This run uses the IHP SG13G2 PDK with a modified .lib file. The gates' delay, capacitance and power values were changed, so the results differ from those of the original IHP SG13G2. The other PDK files (.lef, .gds, wire RC) are unchanged.

==> src/rtl/stb_sweep_pkg.sv <==
// Shared types and constants for the equivalent-time delay sweep stage.
package stb_sweep_pkg;

   // Sweep controller states.
   typedef enum logic [1:0] {
      IDLE   = 2'd0,
      ARM    = 2'd1,
      DELAY  = 2'd2,
      REPORT = 2'd3
   } sweep_state_t;

   // Error codes reported on err_code_o.
   localparam logic [1:0] ERR_NONE    = 2'd0;
   localparam logic [1:0] ERR_PARAM   = 2'd1;
   localparam logic [1:0] ERR_TIMEOUT = 2'd2;
   localparam logic [1:0] ERR_OVERRUN = 2'd3;

endpackage

==> src/rtl/sync_ff.sv <==
// Multi-stage flip-flop synchronizer for asynchronous inputs.
module sync_ff #(
   parameter int WIDTH  = 1,
   parameter int STAGES = 2
) (
   input  logic             clk_i,
   input  logic             arst_i,
   input  logic [WIDTH-1:0] d,
   output logic [WIDTH-1:0] q
);

   logic [WIDTH-1:0] chain [STAGES];

   // Shift the input through the synchronizer chain.
   always_ff @(posedge clk_i or posedge arst_i) begin
      if (arst_i) begin
         for (int i = 0; i < STAGES; i++) begin
            chain[i] <= {WIDTH{1'b0}};
         end
      end else begin
         chain[0] <= d;
         for (int i = 1; i < STAGES; i++) begin
            chain[i] <= chain[i-1];
         end
      end
   end

   assign q = chain[STAGES-1];

endmodule

==> src/rtl/stb_delay_sweep.sv <==
// Equivalent-time sampling stage: steps a delayed sampling strobe across one
// strobe period, counts comparator hits per step and reports each step.
module stb_delay_sweep
   import stb_sweep_pkg::*;
#(
   parameter int T_CNT_WIDTH = 32,
   parameter int ACC_WIDTH   = 16
) (
   input  logic                   clk_i,
   input  logic                   arst_i,
   input  logic                   start_i,
   input  logic [T_CNT_WIDTH-1:0] period_i,
   input  logic                   period_rdy_i,
   input  logic                   stb_i,
   input  logic                   sig_i,
   input  logic [T_CNT_WIDTH-1:0] step_i,
   input  logic [ACC_WIDTH-1:0]   n_samples_i,
   output logic                   busy_o,
   output logic                   dly_stb_o,
   output logic                   res_valid_o,
   input  logic                   res_ready_i,
   output logic [T_CNT_WIDTH-1:0] res_delay_o,
   output logic [ACC_WIDTH-1:0]   res_hits_o,
   output logic                   done_o,
   output logic                   err_o,
   output logic [1:0]             err_code_o
);

   sweep_state_t state, state_next;

   logic                   stb_prev;
   logic                   sig_sync;
   logic [T_CNT_WIDTH-1:0] period;
   logic [T_CNT_WIDTH-1:0] step;
   logic [T_CNT_WIDTH-1:0] delay;
   logic [T_CNT_WIDTH-1:0] dly_cnt;
   logic [T_CNT_WIDTH:0]   wd_cnt;
   logic [ACC_WIDTH-1:0]   n_samples;
   logic [ACC_WIDTH-1:0]   sample_cnt;
   logic [ACC_WIDTH-1:0]   hits;
   logic                   res_valid;
   logic                   dly_stb;
   logic                   done;
   logic                   busy;
   logic                   err;
   logic [1:0]             err_code;

   logic                   stb_edge;
   logic                   sample_now;
   logic                   last_sample;
   logic                   wd_expire;
   logic                   xfer;
   logic                   param_ok;
   logic                   sweep_end;
   logic                   dly_stb_set;
   logic [T_CNT_WIDTH:0]   delay_next;

   sync_ff #(
      .WIDTH  (1),
      .STAGES (2)
   ) u_sig_sync (
      .clk_i  (clk_i),
      .arst_i (arst_i),
      .d      (sig_i),
      .q      (sig_sync)
   );

   assign stb_edge    = stb_i & ~stb_prev;
   assign sample_now  = (state == DELAY) && (dly_cnt == delay);
   assign last_sample = ((sample_cnt + ACC_WIDTH'(1)) == n_samples);
   // Watchdog limit is twice the period; the extra bit keeps the doubling exact.
   assign wd_expire   = ((wd_cnt + (T_CNT_WIDTH+1)'(1)) >= {period, 1'b0});
   assign xfer        = res_valid & res_ready_i;
   assign param_ok    = period_rdy_i && (period_i != {T_CNT_WIDTH{1'b0}}) &&
                        (step_i != {T_CNT_WIDTH{1'b0}}) &&
                        (n_samples_i != {ACC_WIDTH{1'b0}});
   // Next delay computed one bit wider so delay + step cannot wrap below period.
   assign delay_next  = {1'b0, delay} + {1'b0, step};
   assign sweep_end   = (delay_next >= {1'b0, period});

   // Raise the delayed strobe in the cycle the counter will equal the delay.
   assign dly_stb_set = ((state == ARM) && stb_edge && (delay == {T_CNT_WIDTH{1'b0}})) ||
                        ((state == DELAY) && !sample_now && !stb_edge &&
                         ((dly_cnt + T_CNT_WIDTH'(1)) == delay));

   // Next-state decode of the sweep controller.
   always_comb begin
      state_next = state;
      case (state)
         IDLE: begin
            if (start_i && param_ok) begin
               state_next = ARM;
            end else begin
               state_next = IDLE;
            end
         end
         ARM: begin
            if (stb_edge) begin
               state_next = DELAY;
            end else if (wd_expire) begin
               state_next = IDLE;
            end else begin
               state_next = ARM;
            end
         end
         DELAY: begin
            if (sample_now) begin
               if (last_sample) begin
                  state_next = REPORT;
               end else begin
                  state_next = ARM;
               end
            end else if (stb_edge) begin
               state_next = IDLE;
            end else begin
               state_next = DELAY;
            end
         end
         REPORT: begin
            if (xfer) begin
               if (sweep_end) begin
                  state_next = IDLE;
               end else begin
                  state_next = ARM;
               end
            end else begin
               state_next = REPORT;
            end
         end
         default: state_next = IDLE;
      endcase
   end

   // State register.
   always_ff @(posedge clk_i or posedge arst_i) begin
      if (arst_i) begin
         state <= IDLE;
      end else begin
         state <= state_next;
      end
   end

   // Datapath: parameters, counters, result and status registers.
   always_ff @(posedge clk_i or posedge arst_i) begin
      if (arst_i) begin
         stb_prev   <= 1'b0;
         period     <= {T_CNT_WIDTH{1'b0}};
         step       <= {T_CNT_WIDTH{1'b0}};
         delay      <= {T_CNT_WIDTH{1'b0}};
         dly_cnt    <= {T_CNT_WIDTH{1'b0}};
         wd_cnt     <= {(T_CNT_WIDTH+1){1'b0}};
         n_samples  <= {ACC_WIDTH{1'b0}};
         sample_cnt <= {ACC_WIDTH{1'b0}};
         hits       <= {ACC_WIDTH{1'b0}};
         res_valid  <= 1'b0;
         dly_stb    <= 1'b0;
         done       <= 1'b0;
         busy       <= 1'b0;
         err        <= 1'b0;
         err_code   <= ERR_NONE;
      end else begin
         stb_prev <= stb_i;
         dly_stb  <= dly_stb_set;
         done     <= 1'b0;
         busy     <= (state_next != IDLE);
         case (state)
            IDLE: begin
               if (start_i) begin
                  err      <= 1'b0;
                  err_code <= ERR_NONE;
                  if (param_ok) begin
                     period     <= period_i;
                     step       <= step_i;
                     n_samples  <= n_samples_i;
                     delay      <= {T_CNT_WIDTH{1'b0}};
                     hits       <= {ACC_WIDTH{1'b0}};
                     sample_cnt <= {ACC_WIDTH{1'b0}};
                     wd_cnt     <= {(T_CNT_WIDTH+1){1'b0}};
                  end else begin
                     err      <= 1'b1;
                     err_code <= ERR_PARAM;
                  end
               end
            end
            ARM: begin
               if (stb_edge) begin
                  dly_cnt <= {T_CNT_WIDTH{1'b0}};
               end else if (wd_expire) begin
                  err      <= 1'b1;
                  err_code <= ERR_TIMEOUT;
               end else begin
                  wd_cnt <= wd_cnt + (T_CNT_WIDTH+1)'(1);
               end
            end
            DELAY: begin
               // Sampling wins over a coincident strobe edge.
               if (sample_now) begin
                  hits       <= hits + {{(ACC_WIDTH-1){1'b0}}, sig_sync};
                  sample_cnt <= sample_cnt + ACC_WIDTH'(1);
                  wd_cnt     <= {(T_CNT_WIDTH+1){1'b0}};
                  if (last_sample) begin
                     res_valid <= 1'b1;
                  end
               end else if (stb_edge) begin
                  err      <= 1'b1;
                  err_code <= ERR_OVERRUN;
               end else begin
                  dly_cnt <= dly_cnt + T_CNT_WIDTH'(1);
               end
            end
            REPORT: begin
               if (xfer) begin
                  res_valid <= 1'b0;
                  if (sweep_end) begin
                     done <= 1'b1;
                  end else begin
                     delay      <= delay_next[T_CNT_WIDTH-1:0];
                     hits       <= {ACC_WIDTH{1'b0}};
                     sample_cnt <= {ACC_WIDTH{1'b0}};
                     wd_cnt     <= {(T_CNT_WIDTH+1){1'b0}};
                  end
               end
            end
            default: begin
               res_valid <= 1'b0;
            end
         endcase
      end
   end

   assign busy_o      = busy;
   assign dly_stb_o   = dly_stb;
   assign res_valid_o = res_valid;
   assign res_delay_o = delay;
   assign res_hits_o  = hits;
   assign done_o      = done;
   assign err_o       = err;
   assign err_code_o  = err_code;

endmodule
==> config.mk <==
export PLATFORM = ihp-sg13g2
export DESIGN_NAME = stb_delay_sweep
export DESIGN_NICKNAME = d
export VERILOG_FILES = /design/src/rtl/stb_sweep_pkg.sv /design/src/rtl/sync_ff.sv /design/src/rtl/stb_delay_sweep.sv
export SDC_FILE = /design/constraint.sdc
export NUM_CORES = 1
export LEC_CHECK = 0
export ABC_AREA = 1
export BUFFER_PORTS_ARGS = -buffer_cell sg13g2_buf_1
export CAP_MARGIN = 20
export CELL_PAD_IN_SITES_DETAIL_PLACEMENT = 1
export CELL_PAD_IN_SITES_GLOBAL_PLACEMENT = 1
export CORE_UTILIZATION = 51
export CTS_CLUSTER_SIZE = 8
export DETAILED_ROUTE_END_ITERATION = 6
export HOLD_SLACK_MARGIN = 0.06
export LIB_FILES = /design/modified/sg13g2_stdcell_typ_1p20V_25C.lib
export PLACE_DENSITY = 0.86
export RECOVER_POWER = 25
export SYNTH_ARGS = -nofsm -noshare
export SYNTH_HDL_FRONTEND = slang
export SYNTH_SLANG_ARGS = --single-unit
export TNS_END_PERCENT = 100
==> constraint.sdc <==
create_clock -name clk_i -period 10 [get_ports clk_i]
set_clock_uncertainty 0.2 [all_clocks]
set_input_delay 1 -clock clk_i [delete_from_list [all_inputs] [get_ports clk_i]]
set_output_delay 1 -clock clk_i [all_outputs]
set_load 0.01 [all_outputs]
==> ihp-sg13g2_excerpts/config.mk <==
# Some lines of ihp-sg13g2/config.mk
# The design's config.mk overrides what is set with ?=.
export DONT_USE_CELLS += \
sg13g2_lgcp_1 \
sg13g2_sighold \
sg13g2_slgcp_1 \
sg13g2_dfrbp_2
export IO_PLACER_V ?= Metal2
export IO_PLACER_H ?= Metal3
export MIN_ROUTING_LAYER    ?= Metal2
export MAX_ROUTING_LAYER    ?= Metal5
==> ihp-sg13g2_excerpts/tech.lef <==
# Some lines of ihp-sg13g2/lef/sg13g2_tech.lef
LAYER Metal1
  TYPE ROUTING ;
  DIRECTION HORIZONTAL ;
  PITCH 0.42 ;
  WIDTH 0.16 ;
END Metal1
LAYER Metal2
  TYPE ROUTING ;
  DIRECTION VERTICAL ;
  PITCH 0.48 ;
  WIDTH 0.20 ;
END Metal2
LAYER Metal3
  TYPE ROUTING ;
  DIRECTION HORIZONTAL ;
  PITCH 0.42 ;
  WIDTH 0.20 ;
END Metal3
LAYER Metal4
  TYPE ROUTING ;
  DIRECTION VERTICAL ;
  PITCH 0.48 ;
  WIDTH 0.20 ;
END Metal4
LAYER Metal5
  TYPE ROUTING ;
  DIRECTION HORIZONTAL ;
  PITCH 0.42 ;
  WIDTH 0.20 ;
END Metal5
# Some lines of ihp-sg13g2/lef/sg13g2_stdcell.lef
SITE CoreSite
  CLASS CORE ;
  SIZE 0.48 BY 3.78 ;
END CoreSite
==> ihp-sg13g2_excerpts/setRC.tcl <==
# Some lines of ihp-sg13g2/setRC.tcl
# Resistance in kohm and capacitance in pF, per um of wire. Final timing uses extracted values instead.
set_layer_rc -layer Metal2 -resistance 2.53519E-03 -capacitance 1.69121E-04
set_layer_rc -layer Metal3 -resistance 1.54329E-03 -capacitance 1.82832E-04
set_layer_rc -layer Metal4 -resistance 6.31424E-04 -capacitance 1.66454E-04
set_layer_rc -layer Metal5 -resistance 6.84051E-04 -capacitance 8.57431E-05
set_wire_rc -signal -resistance 2.07259E-03 -capacitance 1.73072E-04
set_wire_rc -clock -resistance 2.48603E-03 -capacitance 1.44812E-04
==> ihp-sg13g2_excerpts/modified/cells.lib <==
/* Modified .lib (not the original IHP SG13G2 values) */
/* An excerpt, not the whole library; the values are the modified ones that the flow read. Cells:
   for some kinds of gate, the type with the most total area after synthesis. Some cells of the
   worst setup path after synthesis are included. Delay tables are given for some arcs of that path,
   cut to the rows and columns near its slews and loads. The other tables are samples, cut to their
   first index points. Everything else is left out. */
/* /design/modified/sg13g2_stdcell_typ_1p20V_25C.lib (modified) */
library (sg13g2_stdcell_typ_1p20V_25C) {
  delay_model : table_lookup;
  capacitive_load_unit (1,pf);
  leakage_power_unit : "1pW";
  time_unit : "1ns";
  voltage_unit : "1V";
  nom_voltage : 1.2;
  power_lut_template (POWER_7x7ds1) {
    variable_1 : input_transition_time;
    variable_2 : total_output_net_capacitance;
  }
  lu_table_template (TIMING_DELAY_7x7ds1) {
    variable_1 : input_net_transition;
    variable_2 : total_output_net_capacitance;
  }
  power_lut_template (passive_POWER_7x1ds1) {
    variable_1 : input_transition_time;
  }
  cell (sg13g2_a21oi_1) {
    area : 9.072;
    cell_leakage_power : 100.74;
    pin (Y) {
      direction : "output";
      function : "!((A1*A2)+B1)";
      timing () {
        related_pin : "A1";
        timing_sense : negative_unate;
        timing_type : combinational;
        cell_rise (TIMING_DELAY_7x7ds1) {
          index_1 ("0.0186, 0.0966");
          index_2 ("0.001, 0.0234, 0.039");
          values ( \
            "0.0394046, 0.150111, 0.225738", \
            "0.0610242, 0.177376, 0.25336" \
          );
        }
      }
    }
    pin (A1) {
      direction : "input";
      capacitance : 0.00271253;
    }
    pin (A2) {
      direction : "input";
      capacitance : 0.00274454;
    }
    pin (B1) {
      direction : "input";
      capacitance : 0.00259046;
    }
  }
  cell (sg13g2_and2_1) {
    area : 9.072;
    cell_leakage_power : 166.508;
    pin (X) {
      direction : "output";
      function : "(A*B)";
      timing () {
        related_pin : "A";
        timing_sense : positive_unate;
        timing_type : combinational;
        cell_rise (TIMING_DELAY_7x7ds1) {
          index_1 ("0.0186, 0.0966");
          index_2 ("0.001, 0.0234, 0.039");
          values ( \
            "0.0417674, 0.0851017, 0.112635", \
            "0.0620469, 0.105994, 0.133479" \
          );
        }
      }
    }
    pin (A) {
      direction : "input";
      capacitance : 0.00261884;
    }
    pin (B) {
      direction : "input";
      capacitance : 0.0026122;
    }
  }
  cell (sg13g2_buf_1) {
    area : 7.2576;
    cell_leakage_power : 177.61;
    pin (X) {
      direction : "output";
      function : "A";
    }
    pin (A) {
      direction : "input";
      capacitance : 0.00187861;
    }
  }
  cell (sg13g2_buf_4) {
    area : 14.5152;
    pin (X) {
      direction : "output";
      function : "A";
      timing () {
        related_pin : "A";
        timing_sense : positive_unate;
        timing_type : combinational;
        cell_fall (TIMING_DELAY_7x7ds1) {
          index_1 ("0.0186, 0.0966");
          index_2 ("0.001, 0.0936");
          values ( \
            "0.0437112, 0.0886522", \
            "0.0698916, 0.115539" \
          );
        }
      }
    }
    pin (A) {
      direction : "input";
      capacitance : 0.00307278;
    }
  }
  cell (sg13g2_dfrbpq_1) {
    area : 48.9888;
    cell_leakage_power : 510.516;
    pin (Q) {
      direction : "output";
      function : "IQ";
      timing () {
        related_pin : "CLK";
        timing_sense : non_unate;
        timing_type : rising_edge;
        cell_rise (TIMING_DELAY_7x7ds1) {
          index_1 ("0.0186, 0.0966");
          index_2 ("0.001, 0.0234");
          values ( \
            "0.101603, 0.144011", \
            "0.126024, 0.168806" \
          );
        }
      }
    }
    pin (CLK) {
      direction : "input";
      capacitance : 0.00276968;
      internal_power () {
        rise_power (passive_POWER_7x1ds1) {
          index_1 ("0.0186, 0.0966");
          values ( \
            "0.0145818, 0.0140719" \
          );
        }
      }
    }
    pin (D) {
      direction : "input";
      capacitance : 0.00141962;
    }
    pin (RESET_B) {
      direction : "input";
      capacitance : 0.00508666;
    }
    ff (IQ,IQN) {
      clear : "RESET_B'";
      clocked_on : "CLK";
      next_state : "D";
    }
  }
  cell (sg13g2_inv_1) {
    area : 5.4432;
    cell_leakage_power : 67.4134;
    pin (Y) {
      direction : "output";
      function : "!(A)";
      timing () {
        related_pin : "A";
        timing_sense : negative_unate;
        timing_type : combinational;
        cell_rise (TIMING_DELAY_7x7ds1) {
          index_1 ("0.0186, 0.0966, 0.174");
          index_2 ("0.001, 0.0234");
          values ( \
            "0.0166574, 0.0687665", \
            "0.0322651, 0.103177", \
            "0.040062, 0.130434" \
          );
        }
      }
    }
    pin (A) {
      direction : "input";
      capacitance : 0.00215059;
    }
  }
  cell (sg13g2_mux2_1) {
    area : 18.144;
    cell_leakage_power : 261.119;
    pin (X) {
      direction : "output";
      function : "(!S*A0)+(S*A1)";
      timing () {
        related_pin : "A0";
        timing_sense : positive_unate;
        timing_type : combinational;
        cell_rise (TIMING_DELAY_7x7ds1) {
          index_1 ("0.0186, 0.0966");
          index_2 ("0.001, 0.0234, 0.039");
          values ( \
            "0.0544337, 0.103091, 0.133675", \
            "0.0789026, 0.127789, 0.15844" \
          );
        }
      }
    }
    pin (A0) {
      direction : "input";
      capacitance : 0.00255811;
    }
    pin (A1) {
      direction : "input";
      capacitance : 0.00265384;
    }
    pin (S) {
      direction : "input";
      capacitance : 0.00464629;
    }
  }
  cell (sg13g2_nand2_1) {
    area : 7.2576;
    cell_leakage_power : 134.055;
    pin (Y) {
      direction : "output";
      function : "!(A*B)";
      timing () {
        related_pin : "A";
        timing_sense : negative_unate;
        timing_type : combinational;
        cell_rise (TIMING_DELAY_7x7ds1) {
          index_1 ("0.0186, 0.0966, 0.174");
          index_2 ("0.001, 0.0234");
          values ( \
            "0.0193103, 0.0738313", \
            "0.0371498, 0.110086", \
            "0.0460524, 0.138812" \
          );
        }
      }
      internal_power () {
        related_pin : "B";
        rise_power (POWER_7x7ds1) {
          index_1 ("0.0186, 0.0966");
          index_2 ("0.001, 0.0234, 0.039");
          values ( \
            "0.00304986, 0.00328054, 0.00324195", \
            "0.00281134, 0.0030677, 0.00307582" \
          );
        }
      }
    }
    pin (A) {
      direction : "input";
      capacitance : 0.00227988;
    }
    pin (B) {
      direction : "input";
      capacitance : 0.00235271;
    }
  }
  cell (sg13g2_nor2_1) {
    area : 7.2576;
    cell_leakage_power : 72.9727;
    pin (Y) {
      direction : "output";
      function : "!(A+B)";
    }
    pin (A) {
      direction : "input";
      capacitance : 0.00215888;
    }
    pin (B) {
      direction : "input";
      capacitance : 0.00207253;
    }
  }
  cell (sg13g2_nor2b_1) {
    area : 9.072;
    pin (Y) {
      direction : "output";
      function : "!(A+!B_N)";
      timing () {
        related_pin : "A";
        timing_sense : negative_unate;
        timing_type : combinational;
        cell_rise (TIMING_DELAY_7x7ds1) {
          index_1 ("0.0186, 0.0966");
          index_2 ("0.001, 0.0234, 0.039");
          values ( \
            "0.0363817, 0.173131, 0.266004", \
            "0.0600017, 0.209461, 0.302452" \
          );
        }
      }
    }
    pin (A) {
      direction : "input";
      capacitance : 0.00207567;
    }
    pin (B_N) {
      direction : "input";
      capacitance : 0.00160881;
    }
  }
  cell (sg13g2_o21ai_1) {
    area : 9.072;
    cell_leakage_power : 188.694;
    pin (Y) {
      direction : "output";
      function : "!((A1+A2)*B1)";
      timing () {
        related_pin : "A1";
        timing_sense : negative_unate;
        timing_type : combinational;
        cell_rise (TIMING_DELAY_7x7ds1) {
          index_1 ("0.0186, 0.0966, 0.174");
          index_2 ("0.001, 0.0234");
          values ( \
            "0.0614942, 0.205737", \
            "0.0877204, 0.235549", \
            "0.104773, 0.261064" \
          );
        }
      }
    }
    pin (A1) {
      direction : "input";
      capacitance : 0.0032704;
    }
    pin (A2) {
      direction : "input";
      capacitance : 0.00324038;
    }
    pin (B1) {
      direction : "input";
      capacitance : 0.00311334;
    }
  }
  cell (sg13g2_or2_1) {
    area : 9.072;
    cell_leakage_power : 119.491;
    pin (X) {
      direction : "output";
      function : "(A+B)";
      timing () {
        related_pin : "A";
        timing_sense : positive_unate;
        timing_type : combinational;
        cell_rise (TIMING_DELAY_7x7ds1) {
          index_1 ("0.0186, 0.0966");
          index_2 ("0.001, 0.0234");
          values ( \
            "0.035511, 0.0770748", \
            "0.0589242, 0.100818" \
          );
        }
      }
    }
    pin (A) {
      direction : "input";
      capacitance : 0.00239469;
    }
    pin (B) {
      direction : "input";
      capacitance : 0.00222821;
    }
  }
  cell (sg13g2_xnor2_1) {
    area : 14.5152;
    cell_leakage_power : 194.767;
    pin (Y) {
      direction : "output";
      function : "!(A^B)";
      internal_power () {
        related_pin : "B";
        rise_power (POWER_7x7ds1) {
          index_1 ("0.0186, 0.0966, 0.174");
          index_2 ("0.001, 0.0234");
          values ( \
            "0.0120911, 0.0120408", \
            "0.0115786, 0.0118182", \
            "0.011587, 0.0118394" \
          );
        }
      }
    }
    pin (A) {
      direction : "input";
      capacitance : 0.0053407;
    }
    pin (B) {
      direction : "input";
      capacitance : 0.00483389;
    }
  }
  cell (sg13g2_xor2_1) {
    area : 14.5152;
    pin (X) {
      direction : "output";
      function : "(A^B)";
      timing () {
        related_pin : "B";
        timing_sense : non_unate;
        timing_type : combinational;
        cell_rise (TIMING_DELAY_7x7ds1) {
          index_1 ("0.0186, 0.0966, 0.174");
          index_2 ("0.001, 0.0234");
          values ( \
            "0.0302305, 0.10987", \
            "0.0460249, 0.129179", \
            "0.0550595, 0.145465" \
          );
        }
      }
    }
    pin (A) {
      direction : "input";
      capacitance : 0.00545801;
    }
    pin (B) {
      direction : "input";
      capacitance : 0.00487883;
    }
  }
}
The following results are with the modified .lib, not the original.
; ---- Cells and area after synthesis, for the excerpt's cell types
[synth_cell_usage]
columns = cell, n, total_area_um2
row1 = dfrbpq_1, 221, 10826.5
row2 = nand2_1, 470, 3411.1
row3 = xnor2_1, 108, 1567.6
row4 = nor2_1, 207, 1502.3
row5 = inv_1, 204, 1110.4
row6 = buf_1, 134, 972.5
row7 = o21ai_1, 101, 916.3
row8 = mux2_1, 33, 598.8
row9 = a21oi_1, 56, 508.0
row10 = xor2_1, 34, 493.5
row11 = and2_1, 28, 254.0
row12 = buf_4, 16, 232.2
row13 = nor2b_1, 21, 190.5
row14 = or2_1, 8, 72.6
row15 = other types (19), 395, 4159.0
row16 = total, 2036, 26815.4

; ---- Worst setup path after synthesis, arc by arc
; No wires, ideal clock.
[synth_path_start]
kind = register -> register
launch_clk_at_ns = 0.0000
[synth_arcs]
columns = cell, pins, edges, in_slew_ns, load_cap_pF, cell_delay_ns
row1 = dfrbpq_1, CLK to Q, rise to rise, 0.0000, 0.0022, 0.0981
row2 = buf_2, A to X, rise to rise, 0.0142, 0.0122, 0.0498
row3 = nand3_1, B to Y, rise to fall, 0.0256, 0.0066, 0.0760
row4 = nand2b_1, A_N to Y, fall to fall, 0.0675, 0.0083, 0.0971
row5 = nand3b_1, A_N to Y, fall to fall, 0.0535, 0.0018, 0.0812
row6 = buf_1, A to X, fall to fall, 0.0391, 0.0083, 0.0556
row7 = nand3b_1, A_N to Y, fall to fall, 0.0253, 0.0068, 0.0976
row8 = nor2b_1, A to Y, fall to rise, 0.0723, 0.0022, 0.0605
row9 = buf_2, A to X, rise to rise, 0.0497, 0.0118, 0.0613
row10 = nand4_1, A to Y, rise to fall, 0.0259, 0.0068, 0.0904
row11 = nor2_1, B to Y, fall to rise, 0.0970, 0.0073, 0.1018
row12 = nand3_1, A to Y, rise to fall, 0.0930, 0.0021, 0.0644
row13 = (+15 left out), n/a, n/a, n/a, n/a, n/a
row14 = nand2_1, A to Y, rise to fall, 0.0852, 0.0048, 0.0580
row15 = xor2_1, B to X, fall to rise, 0.0436, 0.0066, 0.0554
row16 = nand2_1, A to Y, rise to fall, 0.0496, 0.0050, 0.0488
row17 = a21oi_1, A1 to Y, fall to rise, 0.0393, 0.0024, 0.0524
row18 = nand2_1, B to Y, rise to fall, 0.0406, 0.0075, 0.0595
row19 = a21oi_1, A1 to Y, fall to rise, 0.0474, 0.0022, 0.0535
row20 = buf_2, A to X, rise to rise, 0.0407, 0.0165, 0.0634
row21 = nand3_1, C to Y, rise to fall, 0.0321, 0.0029, 0.0624
row22 = buf_4, A to X, fall to fall, 0.0485, 0.0156, 0.0608
row23 = buf_4, A to X, fall to fall, 0.0196, 0.0225, 0.0545
row24 = nand2_1, A to Y, fall to rise, 0.0224, 0.0023, 0.0234
row25 = nand2_1, A to Y, rise to fall, 0.0227, 0.0014, 0.0282
[synth_path_end]
t_arrival_ns = 2.6321
required_time_ns = 9.7237
slack_ns = 7.0916

The following results are with the modified .lib, not the original.
==> metrics.txt <==
vias=15.87k; initial DRC count=1,130; IO Pins=142; CTS root buf=buf_8; f_max=232.9 MHz; First-pass DRT Iterations=4; CTS tree=done; WL final=78,880 um; total power=5.007 mW; largest net degree at the start of global routing=9; Pleak=1594 nW; Die H=264.3 um; global-route wire length before repair=119,500 um; crit end category=register; Crit path max-delay family=simple AND/OR/NAND/NOR gates; # DRC=0; Top FF cell, synth=dfrbpq_1; CTS clk-pin slew, worst paths=0.02 ns; CTS buffer count=33; H-tree depth=2; Hold Crit Endpoint=dly_cnt[16]; status=finished clean; DRT Metal2 WL=41,740 um; Hold Vio Cnt, Final=0; CTS sink cnt=221; maximum vdd drop=8.942 mV; Clock Latency Late Sink=0.19 ns; reg2reg start=wd_cnt[0]; Worst Hold Class=reg2reg; commonest non-fill, non-tap cell in the layout=nand2_1; number of global-route vias before repair=15.99k; Mapped Nets=2,123; DIE AREA=69,860 sq um; pre-CTS WS=6.153 ns; top fanout value on the critical path=8; Detail Placement HPWL=53,930 um; P per Cell Area=157.8 nW/um^2; Setup CP Type=reg2reg; Critical Path Slowest Stage Cell=a21oi_1; required time worst endpoint=9.91 ns; Most Frequent Cell on Critical Path=nand2_1; crit path DAT=4.20 ns; ANT nets after route=0; Hold WS=0.06324 ns; final setup fails=0; final setup TNS=0 ns; initial antenna violation count=0; Worst slew margin=0.7303; commonest cells after routing, fill and taps aside=nand2_1, buf_1, dfrbpq_1, nor2_1, inv_1; die width=264.3 um; DR WL Metal3=30,660 um; routed wl Metal4=6459 um; Final WS setup=5.706 ns; pins over their slew limit=0; via-per-instance ratio=6.717; area grow syn2layout=18.31%; RSZ-0062 raised after global routing=no; WL/cell=33.39 um; Worst Reg-to-Reg Cells=30; Synth Register Bits=221; layout cell share with drive strength beyond 1=0.03599; Worst-Margin Slew=0.6762 ns; mapped cell area=26,820 sq um; Synth cell types=33; synthesized area per cell=13.17 sq um; Worst Path Buf+Inv=2; CP max stage delay=0.29 ns; flop2flop setup slack=5.71 ns; Ys Warns=1; IO buf count=141; Well-Tap Cells=0; Placed Cells=2,158; Reg2Reg Capture Point=wd_cnt[13]; CTS-repair resized insts=0; RePlAce Congestion=0.5344; maxcap violations=0; min Tclk post-route=4.294 ns; All-Layer GR Usage=0.1463; hold path startpoint=dly_cnt[16]; Tcrit/Tclk final=0.4294; Initial Util=0.5164; ant diodes=0; Rows=60; Syn Inst Count=2,036; fin nets=2,450; Non-Filler Instances=2,362; CTS max path bufs=3; Core Region=51,930 sq um; register area share after synthesis=0.4037; Hold Path Depth=2; Overflow after GRT=0; max-fanout violation count=0; crit start category=register
-- logic make-up (layout without fill, tap and decap cells) --
family,count (synthesis),in the layout,synth area share
buffers and inverters,387,713,0.09791
xor gates and xnor gates,142,142,0.07686
AOI/OAI and AO/OA,204,204,0.07350
and+or+nand+nor,1049,1049,0.3257
muxes,33,33,0.02233
DFF,221,221,0.4037
-- cell type report --
| cell class | count | area (sq um) |
|---|---|---|
| Inverter | 226 | 1306 |
| Timing Repair Buffer | 453 | 4830 |
| Multi-Input combinational cell | 1428 | 13360 |
| Clock inverter | 1 | 10.89 |
| Fill cell | 3649 | 20200 |
| Sequential cell | 221 | 10830 |
| Clock buffer | 33 | 1388 |
-- state kept, by name, summed over array words and instances, names as in the netlist, 2 cells and up --
name         flops
wd_cnt          33
dly_cnt         32
period          32
res_delay_o     32
step            32
n_samples       16
res_hits_o      16
sample_cnt      16
err_code_o       2
state            2
-- worst register-to-register path, delay by kind of cell (launching register included) --
kind | cells | stage delay (ns)
xor+xnor | 1 | 0.08
simple gates | 25 | 3.20
flops | 1 | 0.14
compound gates | 2 | 0.36
buf+inv | 2 | 0.24
-- what timing repair did --
| action | CTS | global route |
|---|---|---|
| hold endpoints to repair | 166 | 0 |
| setup buffers | 0 | 0 |
| hold buffers | 170 | 0 |
-- cells in the mapped netlist, types with 5 or more instances --
library cell	n	area (sq um)
nand2_2	6	65.32
a22oi_1	37	401.4
xnor2_1	108	1568
dfrbpq_1	221	10830
buf_2	10	90.72
inv_1	204	1110
buf_4	16	232.2
buf_1	134	972.5
o21ai_1	101	916.3
nand4_1	118	1285
nand3b_1	13	165.1
xor2_1	34	493.5
nor4_1	35	381.0
and3_1	5	63.50
nor3_1	29	263.1
inv_4	7	76.20
nand2_1	470	3411
mux2_1	33	598.8
a221oi_1	10	145.2
nor2_2	19	206.8
a21oi_1	56	508.0
nand3_1	51	462.7
nor2b_1	21	190.5
nor2_1	207	1502
or2_1	8	72.58
nand2b_1	30	272.2
and2_1	28	254.0
inv_2	14	101.6
-- per-layer routing --
| layer | vias to the layer above | global-route usage | part of all wire |
|---|---|---|---|
| Metal1 | 7373 | - | - |
| Metal3 | 745 | 0.2003 | 0.39 |
| Metal2 | 7746 | 0.3846 | 0.53 |
| Metal5 | - | 0 | 0.00020 |
| Metal4 | 2 | 0.02134 | 0.082 |
-- stage by stage --
step	area, sq um	util
floorplan	26820	-
global placement	27550	0.5306
detailed placement	27550	0.5306
CTS	31730	0.6110
global route	31730	0.6110
finish	31730	0.6110
-- worst max-delay path by stage --
stage	slack, ns	depth (start not counted)	from	endpoint
final	5.71	30	wd_cnt[0]	wd_cnt[13]
after global routing	5.38	30	wd_cnt[0]	wd_cnt[13]
after CTS	6.11	30	wd_cnt[0]	wd_cnt[9]
after detailed placement	6.15	30	wd_cnt[0]	wd_cnt[9]
after global placement	6.40	30	wd_cnt[0]	wd_cnt[1]
after floorplan	5.81	1	arst_i	busy_o
-- where the power goes --
group          switching [mW]  internal (mW)  total [mW]
logic                   0.990          0.958        1.95
registers               0.170           2.08        2.25
clock network           0.263          0.548       0.812
Note: power is estimated with default switching activity, not from simulation.
